===== src/rtl/instr_fetch_ctrl.sv =====
// instr_fetch_ctrl: SDLX instruction fetch sequencer with 2-entry decode queue
// Ports: clk/reset (sync, active-high); imem_rd/imem_addr/imem_data to the
// instruction memory (data one cycle after the read); redirect_valid/redirect_pc
// for taken branches; halt blocks new reads; if_valid/if_instr/if_pc/id_ready
// handshake to decode; fetch_fault sticky out-of-range flag.
// Optional feature: define IFETCH_BOUNDS_CHECK_EN to fault on fetch_pc >= MEM_DEPTH.
module instr_fetch_ctrl #(
  parameter int ADDR_W = 32,
  parameter logic [ADDR_W-1:0] RESET_PC = '0,
  parameter int MEM_DEPTH = 32
) (
  input  logic              clk,
  input  logic              reset,
  output logic              imem_rd,
  output logic [ADDR_W-1:0] imem_addr,
  input  logic [31:0]       imem_data,
  input  logic              redirect_valid,
  input  logic [ADDR_W-1:0] redirect_pc,
  input  logic              halt,
  output logic              if_valid,
  output logic [31:0]       if_instr,
  output logic [ADDR_W-1:0] if_pc,
  input  logic              id_ready,
  output logic              fetch_fault
);
  typedef enum logic [1:0] {BOOT, RUN, FAULT} state_t;
  state_t state, state_n;
  logic [ADDR_W-1:0] fetch_pc, inflight_pc;
  logic [ADDR_W+31:0] q [2];
  logic [ADDR_W+31:0] nw;
  logic [1:0] count;
  logic inflight, squash, run, redirect, pop, push, room, over, issue;
  always_comb begin
    run = state == RUN;
    redirect = redirect_valid & run;
    if_valid = (count != 2'd0) & !redirect_valid & !reset;
    pop = if_valid & id_ready;
    push = inflight & !squash & !redirect;
    // occupancy after this cycle's pop, counting the word still on its way
    room = (count + {1'b0, inflight} - {1'b0, pop}) < 2'd2;
`ifdef IFETCH_BOUNDS_CHECK_EN
    over = fetch_pc >= ADDR_W'(MEM_DEPTH);
    fetch_fault = state == FAULT;
`else
    over = (fetch_pc >= ADDR_W'(MEM_DEPTH)) & 1'b0;
    fetch_fault = 1'b0;
`endif
    issue = run & !halt & !redirect_valid & room & !reset;
    imem_rd = issue & !over;
    imem_addr = fetch_pc;
    state_n = state == BOOT ? RUN : (issue & over) ? FAULT : state;
    nw = {inflight_pc, imem_data};
    if_pc = q[0][ADDR_W+31:32];
    if_instr = q[0][31:0];
  end
  always_ff @(posedge clk)
    if (reset) state <= BOOT;
    else state <= state_n;
  always_ff @(posedge clk)
    if (reset) begin
      fetch_pc <= RESET_PC;
      inflight_pc <= RESET_PC;
      count <= 2'd0;
      inflight <= 1'b0;
      squash <= 1'b0;
      q[0] <= '0;
      q[1] <= '0;
    end else begin
      inflight <= imem_rd;
      squash <= redirect & inflight;
      if (imem_rd) inflight_pc <= fetch_pc;
      fetch_pc <= redirect ? redirect_pc : imem_rd ? fetch_pc + 1'b1 : fetch_pc;
      count <= redirect ? 2'd0 : count + {1'b0, push} - {1'b0, pop};
      // head entry holds its last value when the queue empties
      q[0] <= pop ? (count == 2'd2 ? q[1] : push ? nw : q[0]) : (push && count == 2'd0) ? nw : q[0];
      q[1] <= (push && (count - {1'b0, pop}) == 2'd1) ? nw : q[1];
    end
endmodule


===== config.mk =====
export PLATFORM = asap7
export DESIGN_NAME = instr_fetch_ctrl
export DESIGN_NICKNAME = d
export VERILOG_FILES = /design/src/rtl/instr_fetch_ctrl.sv
export SDC_FILE = /design/constraint.sdc
export NUM_CORES = 1
export LEC_CHECK = 0
export BUFFER_PORTS_ARGS = -buffer_cell BUFx2_ASAP7_75t_R
export CORE_AREA = 1 1 17.2 17.4
export CORNER = WC
export CTS_CLUSTER_DIAMETER = 8
export DETAILED_ROUTE_END_ITERATION = 10
export DIE_AREA = 0 0 18.2 18.4
export PLACE_DENSITY = 0.81
export SYNTH_ARGS = -nofsm -noshare
export SYNTH_HDL_FRONTEND = slang
export SYNTH_SLANG_ARGS = --single-unit

===== constraint.sdc =====
# times in ps, capacitances in fF
create_clock -name clk -period 770 [get_ports clk]
set_input_delay 77 -clock clk [delete_from_list [all_inputs] [get_ports clk]]
set_output_delay 77 -clock clk [all_outputs]
set_load 2 [all_outputs]

After elaboration in Yosys (flattened, before gate mapping)
Memory sizes are Yosys's and may differ from the RTL's.
Cells that the tools add are included.

operators by class
  add/subtract/negate cells = 6
  order comparisons = 1
  eq/ne operators = 2
  multiplexer cells = 12
  bitwise operators = 13
  reduce and logical (&&, ||, !) cells = 12

operators with widths
  kind                                                                   number
  64-bit two-way mux                                                     7
  32-bit two-way mux                                                     2
  32-bit by 1-bit adder with 32-bit output, second input constant        1
  1-bit AND                                                              11
  2-bit by 1-bit subtractor with 2-bit output                            3
  1-bit logical NOT                                                      5
  2-bit by 1-bit adder with 2-bit output                                 2
  2-bit logical NOT                                                      2
  2-bit nonzero test                                                     2
  1-bit two-way mux                                                      3
  2-bit by 1-bit equality test with 1-bit output, second input constant  1
  2-bit equality test, second input constant                             1
  1-bit logical AND                                                      2
  2-bit < comparator, second input constant                              1
  1-bit OR                                                               2
  2-bit OR reduction                                                     1

word-level totals
  flip-flop bits (word level) = 69
  memory bits (writable) = 128
  input port bits = 69
  output and inout bits = 99
  word-level logic and storage cells = 53
  memories = 1

memories
  name  depth  width  rd ports  clocked after memory_dff  wr ports  line  source
  q     2      64     2         0                         2         29    logic [ADDR_W+31:0] q [2];

Longest topological paths before layout
Gate-level depths: netlist (run 1).

  word-level depth = 10
  depth in mapped cells = 11
  gate-level depth less buffers = 7

Worst setup path before layout (run 1)
No wires, ideal clock.

  path type = reg-to-reg
  start = reg fetch_pc[0], in the netlist imem_addr[0]
  end = reg fetch_pc[30], in the netlist imem_addr[30]
  setup time = 8.5 ps
  arrival = 566.3 ps
  required time = 761.5 ps
  setup slack = 195.2 ps
  cell stages (with the launch flop) = 8
  buffers on the path = 1
  period minus slack after synthesis = 574.8 ps
  cell sequence = DFFHQNx1 -> OR5x1 -> OR4x1 -> OR5x1 -> OR5x1 -> AO21x1 -> OA211x2 -> BUFx2

on the way
  longest elaborated chain between the ends = 3

ends and longest elaborated chain
  item                                      line  source
  from (decl)                               28    logic [ADDR_W-1:0] fetch_pc, inflight_pc;
  from (signal assigned)                    72    fetch_pc <= redirect ? redirect_pc : imem_rd ? fetch_pc + 1'b1 : fetch_pc;
  32-bit by 1-bit adder with 32-bit output  72
  32-bit two-way mux (2 in a row)           72

No other way between the ends. The select of a mux whose other input is x is not followed.
A chain may end at the register's enable or synchronous reset.

Worst setup path in the final report (run 1)
  start = reg count[0]
  end = out imem_rd

on the way
  longest elaborated chain between the ends = 8
  elaborated cells on any way between the ends = 9
  those cells by class = add/sub (2); order compare (1); bitwise (5); reduce/logical (1)

ends and longest elaborated chain
  item                                           line  source
  from (decl)                                    31    logic [1:0] count;
  from (signal assigned)                         73    count <= redirect ? 2'd0 : count + {1'b0, push} - {1'b0, pop};
  2-bit nonzero test                             36    if_valid = (count != 2'd0) & !redirect_valid & !reset;
  1-bit AND (2 in a row)                         36
  1-bit AND                                      37    pop = if_valid & id_ready;
  2-bit by 1-bit subtractor with 2-bit output *  40    room = (count + {1'b0, inflight} - {1'b0, pop}) < 2'd2;
  2-bit < comparator *                           40
  1-bit AND * (2 in a row)                       48    issue = run & !halt & !redirect_valid & room & !reset;
  to (decl)                                      14    output logic imem_rd,

Every way passes the cells marked *; elsewhere a longest branch is shown, timed or not.

==> qor.csv, run 1 <==
metric,value,unit
Final period util,0.847,
synth top area cells,"DFFHQNx1, OA211x2, BUFx2, NAND2x1, OA21x2",
Setup Skew,9.65,ps
xor/xnor share of the synthesized area,0.00538,
register bit total from synthesis,197,
max incr delay on CP,124,ps
syn_area_per_cell,0.120,um^2
Async SR Flop Fraction,0,
GRT Total Usage,0.0939,
Crit. End Element,output port,
Peak Freq,1.53,GHz
RSZ-0062 raised after global routing,no,
TritonCTS clock tree,done,
Clock transition at path regs,29,ps
Crit Path Class,reg -> out,
crit path max-delay cell type,DFFHQNx1,
"Hold Violations, Final",0,
# Max-Cap Violations,0,
M2 wire length,1080,um
top_reg_cell synth,DFFHQNx1,
post-synthesis adder-cell area fraction,0,
Worst-Margin Slew,253,ps
Root Driver,BUFx4,
outcome,"finished, final reports clean",
largest area contributor in the synthesized netlist,DFFHQNx1,
Die Height,18.4,um
Reg2Reg Depth,6,
Rel. slew slack,0.209,
drt total wl,2640,um
synthesis-to-finish area growth,4.72,%
main combinational cell family by area after synthesis,compound AO/OA/AOI/OAI gates,
M4 wire len,324,um
Clock Latency Late Sink,126,ps
Yosys top cell area share,0.386,
CP max FO,27,
Post-Syn Nets,1315,
drc violations,0,
drt first pass iters,4,
final core occ,0.596,
fill count,1366,
Hold Path Class,in -> reg,
post-synthesis compound-gate area fraction,0.267,
multi-input logic area,66.1,um^2
Cells after Synth,1246,
GRT overflow,0,
postcts setup bufs,0,
WP data required,693,ps
Port Buffer Count,166,
"Seq/Total Area, Yosys",0.386,
Synth warnings,1,
post-cts resize count,0,
crit path cell chain,"AOI211x1, AND4x1, OAI21x1, AND2x4, INVx2, BUFx2",
Inserted Diodes,0,
I/O pin cnt,168,
Max H-tree Level,4,
share of layout cells above drive strength 1,0.442,
Core Area,262,um^2
# rows,60,
fin crit period,652,ps
LEAKAGE,2210,nW
via-per-instance ratio,7.22,
Final Max Tran Viols,0,
Num CTS Buffers,17,
RePlAce Congestion,0.536,
CTS Hold Bufs,7,
drt wl/cell,1.95,um
number of global-route vias before repair,8785,
post-route setup TNS,0,ps
CP arrival,575,ps
flip-flop and latch area,57.4,um^2
Initial Util,0.569,
die width,18.2,um
M3 WL,1180,um
total power,0.505,mW
Routed Antenna Nets,0,
clk sink count,197,
Final Setup Violations,0,
Cell Pwr Density,3240,nW/um^2
Simple-Gate Fraction of Synth Area,0.171,
Netlist Area Pre-Place,149,um^2
first-pass GRT wire length,4240,um
Hold Crit Depth,3,
largest net degree at the start of global routing,96,
post-DP HPWL,1810,um
die area,335,um^2
final net count,1293,
Iter 0 DRT Violations,266,
via count,9794,
CTS Buffer Depth,2,
worst vdd ir,0.00171,V
crit path launch type,flip-flop,
Synth cell types,32,
## final cells by class
class / instances / share of cell area
multi-input combinational: 644 / 0.424
sequential: 197 / 0.368
timing repair buffer: 221 / 0.106
inverter: 142 / 0.0402
clock buffer: 25 / 0.0352
tap: 120 / 0.0224
clock inverter: 6 / 0.00355
tie: 1 / 0.000280
## sequential cells by signal, summed over array words and instances, names as in the netlist
| register | cells |
|---|---|
| q | 128 |
| imem_addr | 32 |
| inflight_pc | 32 |
| count | 2 |
| inflight | 1 |
| squash | 1 |
| state | 1 |
## routing by layer
metal | global-route usage | vias to the layer above | share of wire
M1 | - | 3948 | -
M2 | 0.244 | 5215 | 0.41
M3 | 0.168 | 551 | 0.45
M4 | 0.0314 | 80 | 0.12
M5 | 0.0202 | 0 | 0.021
M6 | 0 | 0 | 0
M7 | 0 | - | 0
## layout by cell type, fill, tap and decap left out, drive strengths merged, types with 5 or more instances in the layout
cell type	instances
AND2	12
DFFHQN	197
OAI21	13
OR3	22
AND3	5
OA211	170
OR2	7
BUF	246
OA21	95
AO32	6
AO221	6
INV	148
NOR2	73
AOI211	5
AO21	42
AOI21	14
NAND2	136
OR4	17
## through the flow
step | area, um^2 | hold WS [ps] | setup WS [ps] | cells
final | 156 | 6.59 | 118 | 1356
after global routing | 156 | 0.520 | 90.0 | 1356
after CTS | 154 | 0.132 | 124 | 1327
after detailed placement | 147 | 87.9 | 158 | 1289
after global placement | 147 | 85.5 | 162 | 1289
after floorplan | 149 | 80.7 | 195 | 1246
## power breakdown
group | internal [mW] | total [mW] | leakage (nW) | switching (mW)
clock | 0.121 | 0.207 | 124 | 0.0855
sequential | 0.246 | 0.252 | 505 | 0.00502
combinational | 0.0217 | 0.0464 | 1580 | 0.0231
## kinds of logic (layout without fill, tap and decap cells)
logic type / Yosys count / in the layout
flops: 197 / 197
simple gates: 283 / 283
buf+inv: 404 / 394
xor+xnor: 5 / 5
compound gates: 356 / 356
other cells: 1 / 1
## Yosys cell counts, types with 6 or more instances
library cell,n
BUFx2,258
AO221x1,6
AOI21x1,14
DFFHQNx1,197
OA211x2,170
AO21x1,42
OR3x1,22
OA21x2,95
INVx1,141
AND2x2,11
OR2x2,7
NOR2x1,73
OR4x1,17
AO32x1,6
OAI21x1,13
NAND2x1,136
## path summary, 6_finish.rpt
| check | startpoint | endpoint | slack, ps |
|---|---|---|---|
| setup / recovery | count[0] | imem_rd | 118 |
| hold / removal | redirect_pc[31] | imem_addr[31] | 7 |
| setup reg to reg | imem_addr[0] | imem_addr[29] | 158 |
| hold reg to reg | imem_addr[7] | imem_addr[7] | 87 |
## worst max-delay path: cells and delay by family (launching register included)
family                 cells  cell delay, ps
buffers and inverters      2             134
DFF                        1             124
and+or+nand+nor            2              98
AOI/OAI and AO/OA          2              82
(Power assumes the default switching activity.)
==> inputs of run 2 (changes only) <==
==> constraint.sdc (replaced) <==
# times in ps, capacitances in fF
create_clock -name clk -period 610 [get_ports clk]
set_input_delay 61 -clock clk [delete_from_list [all_inputs] [get_ports clk]]
set_output_delay 61 -clock clk [all_outputs]
set_load 2 [all_outputs]
==> run 2 against run 1 <==
Setup slack got worse by 96 ps. Die area unchanged. Largest power group unchanged. Design area increased by 1.8%. Highest routed layer unchanged. Sequential cell count unchanged. Critical endpoint unchanged. Sequential share of layout area decreased by 0.65 points. Critical path depth unchanged. Clock skew increased by 0.16 ps. Combinational power increased by 34%. Largest cell class unchanged. Total power increased by 27%. Utilization increased by 1.1 points. Sequential power increased by 26%. Register-to-register slack got worse by 130 ps.
==> qor.csv, run 2 (synthesis results as in run 1) <==
metric,value,unit
outcome,"finished, final reports clean",
fin crit period,588,ps
largest net degree at the start of global routing,79,
Initial Util,0.569,
Final Setup Violations,0,
RSZ-0062 raised after global routing,no,
final std cells w/o fill,1385,
CTS Buffer Depth,2,
GRT overflow,0,
crit path launch type,flip-flop,
Peak Freq,1.70,GHz
Num CTS Buffers,17,
# Max-Cap Violations,0,
drt first pass iters,3,
DP Cell Count,1296,
share of layout cells above drive strength 1,0.455,
Setup Skew,9.81,ps
post-route setup slack,22.3,ps
Inserted Diodes,0,
total power,0.639,mW
Iter 0 DRT Violations,353,
"commonest non-fill, non-tap cell in the layout",BUFx2,
drt wl/cell,1.92,um
Routed Antenna Nets,0,
Clock transition at path regs,28,ps
pre-CTS WS,40.4,ps
GRT Total Usage,0.0954,
worst vdd ir,0.00227,V
M4 wire len,326,um
clk sink count,197,
die area,335,um^2
CP arrival,527,ps
Port Buffer Count,166,
TritonCTS clock tree,done,
M3 WL,1190,um
first-pass GRT wire length,4290,um
die width,18.2,um
max reg flops,128,
Clock Latency Late Sink,126,ps
Final Max Tran Viols,0,
WP data required,549,ps
synthesis-to-finish area growth,6.60,%
most frequent cells in the layout,"BUFx2, DFFHQNx1, OA211x2",
post-route setup TNS,0,ps
Reg with most FFs,q,
Cell Pwr Density,4020,nW/um^2
worst hold margin,7.14,ps
final net count,1321,
Final period util,0.963,
post-DP HPWL,1810,um
Crit Path Class,reg -> out,
via count,9948,
# rows,60,
Die Height,18.4,um
Max H-tree Level,4,
Hold Path Class,in -> reg,
Crit. End Element,output port,
M2 wire length,1090,um
drc violations,0,
CP max FO,18,
"Hold Violations, Final",0,
drt total wl,2670,um
Root Driver,BUFx4,
fill count,1360,
I/O pin cnt,168,
LEAKAGE,2260,nW
via-per-instance ratio,7.18,
Rel. slew slack,0.219,
Core Area,262,um^2
RePlAce Congestion,0.534,
number of global-route vias before repair,8941,
Worst-Margin Slew,250,ps
-- run 2: cell types whose count changed in the layout (fill, tap and decap cells not counted), sizes merged --
cell / before / now
CKINVDC: 0 / 2
INV: 148 / 145
BUF: 246 / 276
-- run 2: through the flow --
| stage | instance area [um^2] | util |
|---|---|---|
| finish | 159 | 0.607 |
| floorplan | 149 | - |
| global placement | 148 | 0.565 |
| global route | 159 | 0.607 |
| detailed placement | 148 | 0.565 |
| CTS | 158 | 0.605 |
-- run 2: what timing repair did --
item / CTS / global route
pin swaps: 1 / 0
cloned: 0 / 0
resized for setup: 3 / 3
setup buffers: 3 / 0
endpoints found under the setup margin: 1 / 1
endpoints found under the hold margin: 47 / 4
hold buffers: 50 / 4
-- run 2: cell type report --
| type | instances | area [um^2] | area share |
|---|---|---|---|
| multi-input cells | 644 | 66.1 | 0.416 |
| repair buffers | 249 | 18.9 | 0.119 |
| well taps | 120 | 3.50 | 0.0220 |
| inverters | 142 | 6.28 | 0.0396 |
| clock buffers | 27 | 5.54 | 0.0349 |
| tie cells | 1 | 0.0437 | 0.000276 |
| flip-flops and latches | 197 | 57.4 | 0.362 |
| clock inverters | 5 | 0.904 | 0.00569 |
-- run 2: path summary, 6_finish.rpt --
kind,start,endpoint,slack (ps),cells after the start
worst max register to register,imem_addr[3],imem_addr[19],23,8
worst min-delay path,redirect_pc[27],imem_addr[27],7,4
worst max-delay path,state[0],imem_rd,22,6
worst min register to register,imem_addr[7],imem_addr[7],88,1
-- run 2: routing by layer --
metal / vias to the layer above / share of wire / global-route usage
M7: - / 0 / 0
M1: 4005 / - / -
M4: 72 / 0.12 / 0.0348
M2: 5295 / 0.41 / 0.245
M5: 0 / 0.021 / 0.0190
M6: 0 / 0 / 0
M3: 576 / 0.45 / 0.172
-- run 2: critical path: stages, from the launching register on --
cell	delay, ps
DFFHQNx1	93
OR4x1	69
OR3x1	66
AND2x6	59
INVx3	31
BUFx12f	38
BUFx2	37
-- run 2: power breakdown --
part	switching (mW)	internal, mW	leakage, nW
Sequential	0.00532	0.311	505
Combinational	0.0310	0.0294	1630
Clock	0.108	0.152	122
==> inputs of run 3 (changes only) <==
==> constraint.sdc (replaced) <==
# times in ps, capacitances in fF
create_clock -name clk -period 610 [get_ports clk]
set_input_delay 61 -clock clk [delete_from_list [all_inputs] [get_ports clk]]
set_output_delay 61 -clock clk [all_outputs]
set_load 0.5 [all_outputs]
==> run 3 against run 2 <==
Hold slack got worse by 2.3 ps. Combinational power decreased by 5.6%. Sequential share of layout area increased by 0.25 points. First-iteration DRC count decreased by 27%. Maximum frequency decreased by 0.78%. Via count about the same. Setup slack got worse by 4.6 ps.
==> qor.csv, run 3 (synthesis results as in run 1) <==
metric,value,unit
DP Cell Count,1297,
"Cell Area, Placed",148,um^2
GRT Total Usage,0.0943,
drc violations,0,
via-per-instance ratio,7.18,
die width,18.2,um
final std cells w/o fill,1387,
CTS Buffer Depth,2,
LEAKAGE,2230,nW
Final period util,0.971,
outcome,"finished, final reports clean",
share of layout cells above drive strength 1,0.456,
Final Setup Violations,0,
TritonCTS clock tree,done,
final core occ,0.603,
drt total wl,2660,um
Routed Antenna Nets,0,
Final Max Tran Viols,0,
drt first pass iters,4,
number of global-route vias before repair,8914,
Clock Latency Late Sink,126,ps
synthesis-to-finish area growth,5.90,%
Port Buffer Count,166,
first-pass GRT wire length,4270,um
Setup Skew,8.93,ps
CP max FO,8,
Peak Freq,1.69,GHz
Num CTS Buffers,17,
M4 wire len,314,um
flip-flop and latch area,57.5,um^2
largest net degree at the start of global routing,79,
Crit. End Element,flip-flop,
drt wl/cell,1.91,um
worst hold margin,4.87,ps
# rows,60,
"commonest non-fill, non-tap cell in the layout",BUFx2,
Die Height,18.4,um
WP data required,730,ps
Inserted Diodes,0,
clk sink count,197,
crit path launch type,flip-flop,
multi-input logic area,66.1,um^2
Core Area,262,um^2
die area,335,um^2
# Max-Cap Violations,0,
top routing layer used,M5,
most frequent cells in the layout,"BUFx2, DFFHQNx1, OA211x2",
GRT overflow,0,
Initial Util,0.569,
RePlAce Congestion,0.532,
M3 WL,1180,um
max reg flops,128,
Hold Path Class,in -> reg,
final net count,1323,
"Hold Violations, Final",0,
fill count,1373,
post-route setup TNS,0,ps
Crit Path Class,reg -> reg,
Cell Pwr Density,3880,nW/um^2
Max H-tree Level,4,
worst vdd ir,0.00163,V
Iter 0 DRT Violations,257,
Worst-Margin Slew,203,ps
post-DP HPWL,1820,um
fin crit period,592,ps
Rel. slew slack,0.367,
Root Driver,BUFx4,
Clock transition at path regs,28,ps
M2 wire length,1100,um
CP arrival,712,ps
I/O pin cnt,168,
Reg with most FFs,q,
final instance area,158,um^2
via count,9952,
==> run 3: changes by cell type in the layout (fill, tap and decap cells not counted), sizes merged <==
cell / delta
INV: +3
CKINVDC: -1
==> run 3: what timing repair did <==
item | CTS | global route
setup buffers | 2 | 4
setup endpoints to repair | 1 | 1
pin swaps | 0 | 1
hold buffers | 52 | 0
hold endpoints to repair | 49 | 0
gates resized for setup | 3 | 1
==> run 3: area by class of cell <==
cell class,instances,area share
well taps,120,0.0222
inverters,142,0.0398
clock inverters,7,0.00564
clock buffers,25,0.0296
flip-flops and latches,197,0.364
tie cells,1,0.000277
multi-input cells,644,0.419
repair buffers,251,0.119
==> run 3: power breakdown <==
part / internal (mW) / leakage [nW] / switching [mW] / total [mW]
sequential: 0.311 / 505 / 0.00537 / 0.317
combinational: 0.0290 / 1620 / 0.0279 / 0.0585
clock: 0.128 / 106 / 0.109 / 0.237
==> run 3: through the flow <==
stage / setup WS, ps / power [mW]
floorplan: 35.2 / 0.369
global placement: 48.9 / 0.380
global route: -1.10 / 0.627
detailed placement: 38.7 / 0.381
CTS: 2.12 / 0.615
finish: 17.7 / 0.612
==> run 3: metal layers <==
metal  global-route usage  vias to the layer above
M7                      0                        -
M6                      0                        0
M5                 0.0207                        0
M4                 0.0334                       84
M3                  0.171                      554
M2                  0.241                     5305
M1                      -                     4009
==> run 3: critical path, cell delays in order (launching register included) <==
cell      delay [ps]
DFFHQNx1         101
OR5x1            101
OR4x1             98
OR4x1            107
BUFx2             56
NOR2x1            22
OA33x2            40
AOI221x1          22
BUFx2             36
==> run 3: path summary, 6_finish.rpt <==
kind	start	endpoint	slack, ps	cells past startpoint
hold reg to reg	imem_addr[7]	imem_addr[7]	88	1
setup reg to reg	imem_addr[3]	imem_addr[19]	18	8
hold / removal	reset	imem_addr[27]	5	3
setup / recovery	imem_addr[3]	imem_addr[19]	18	8
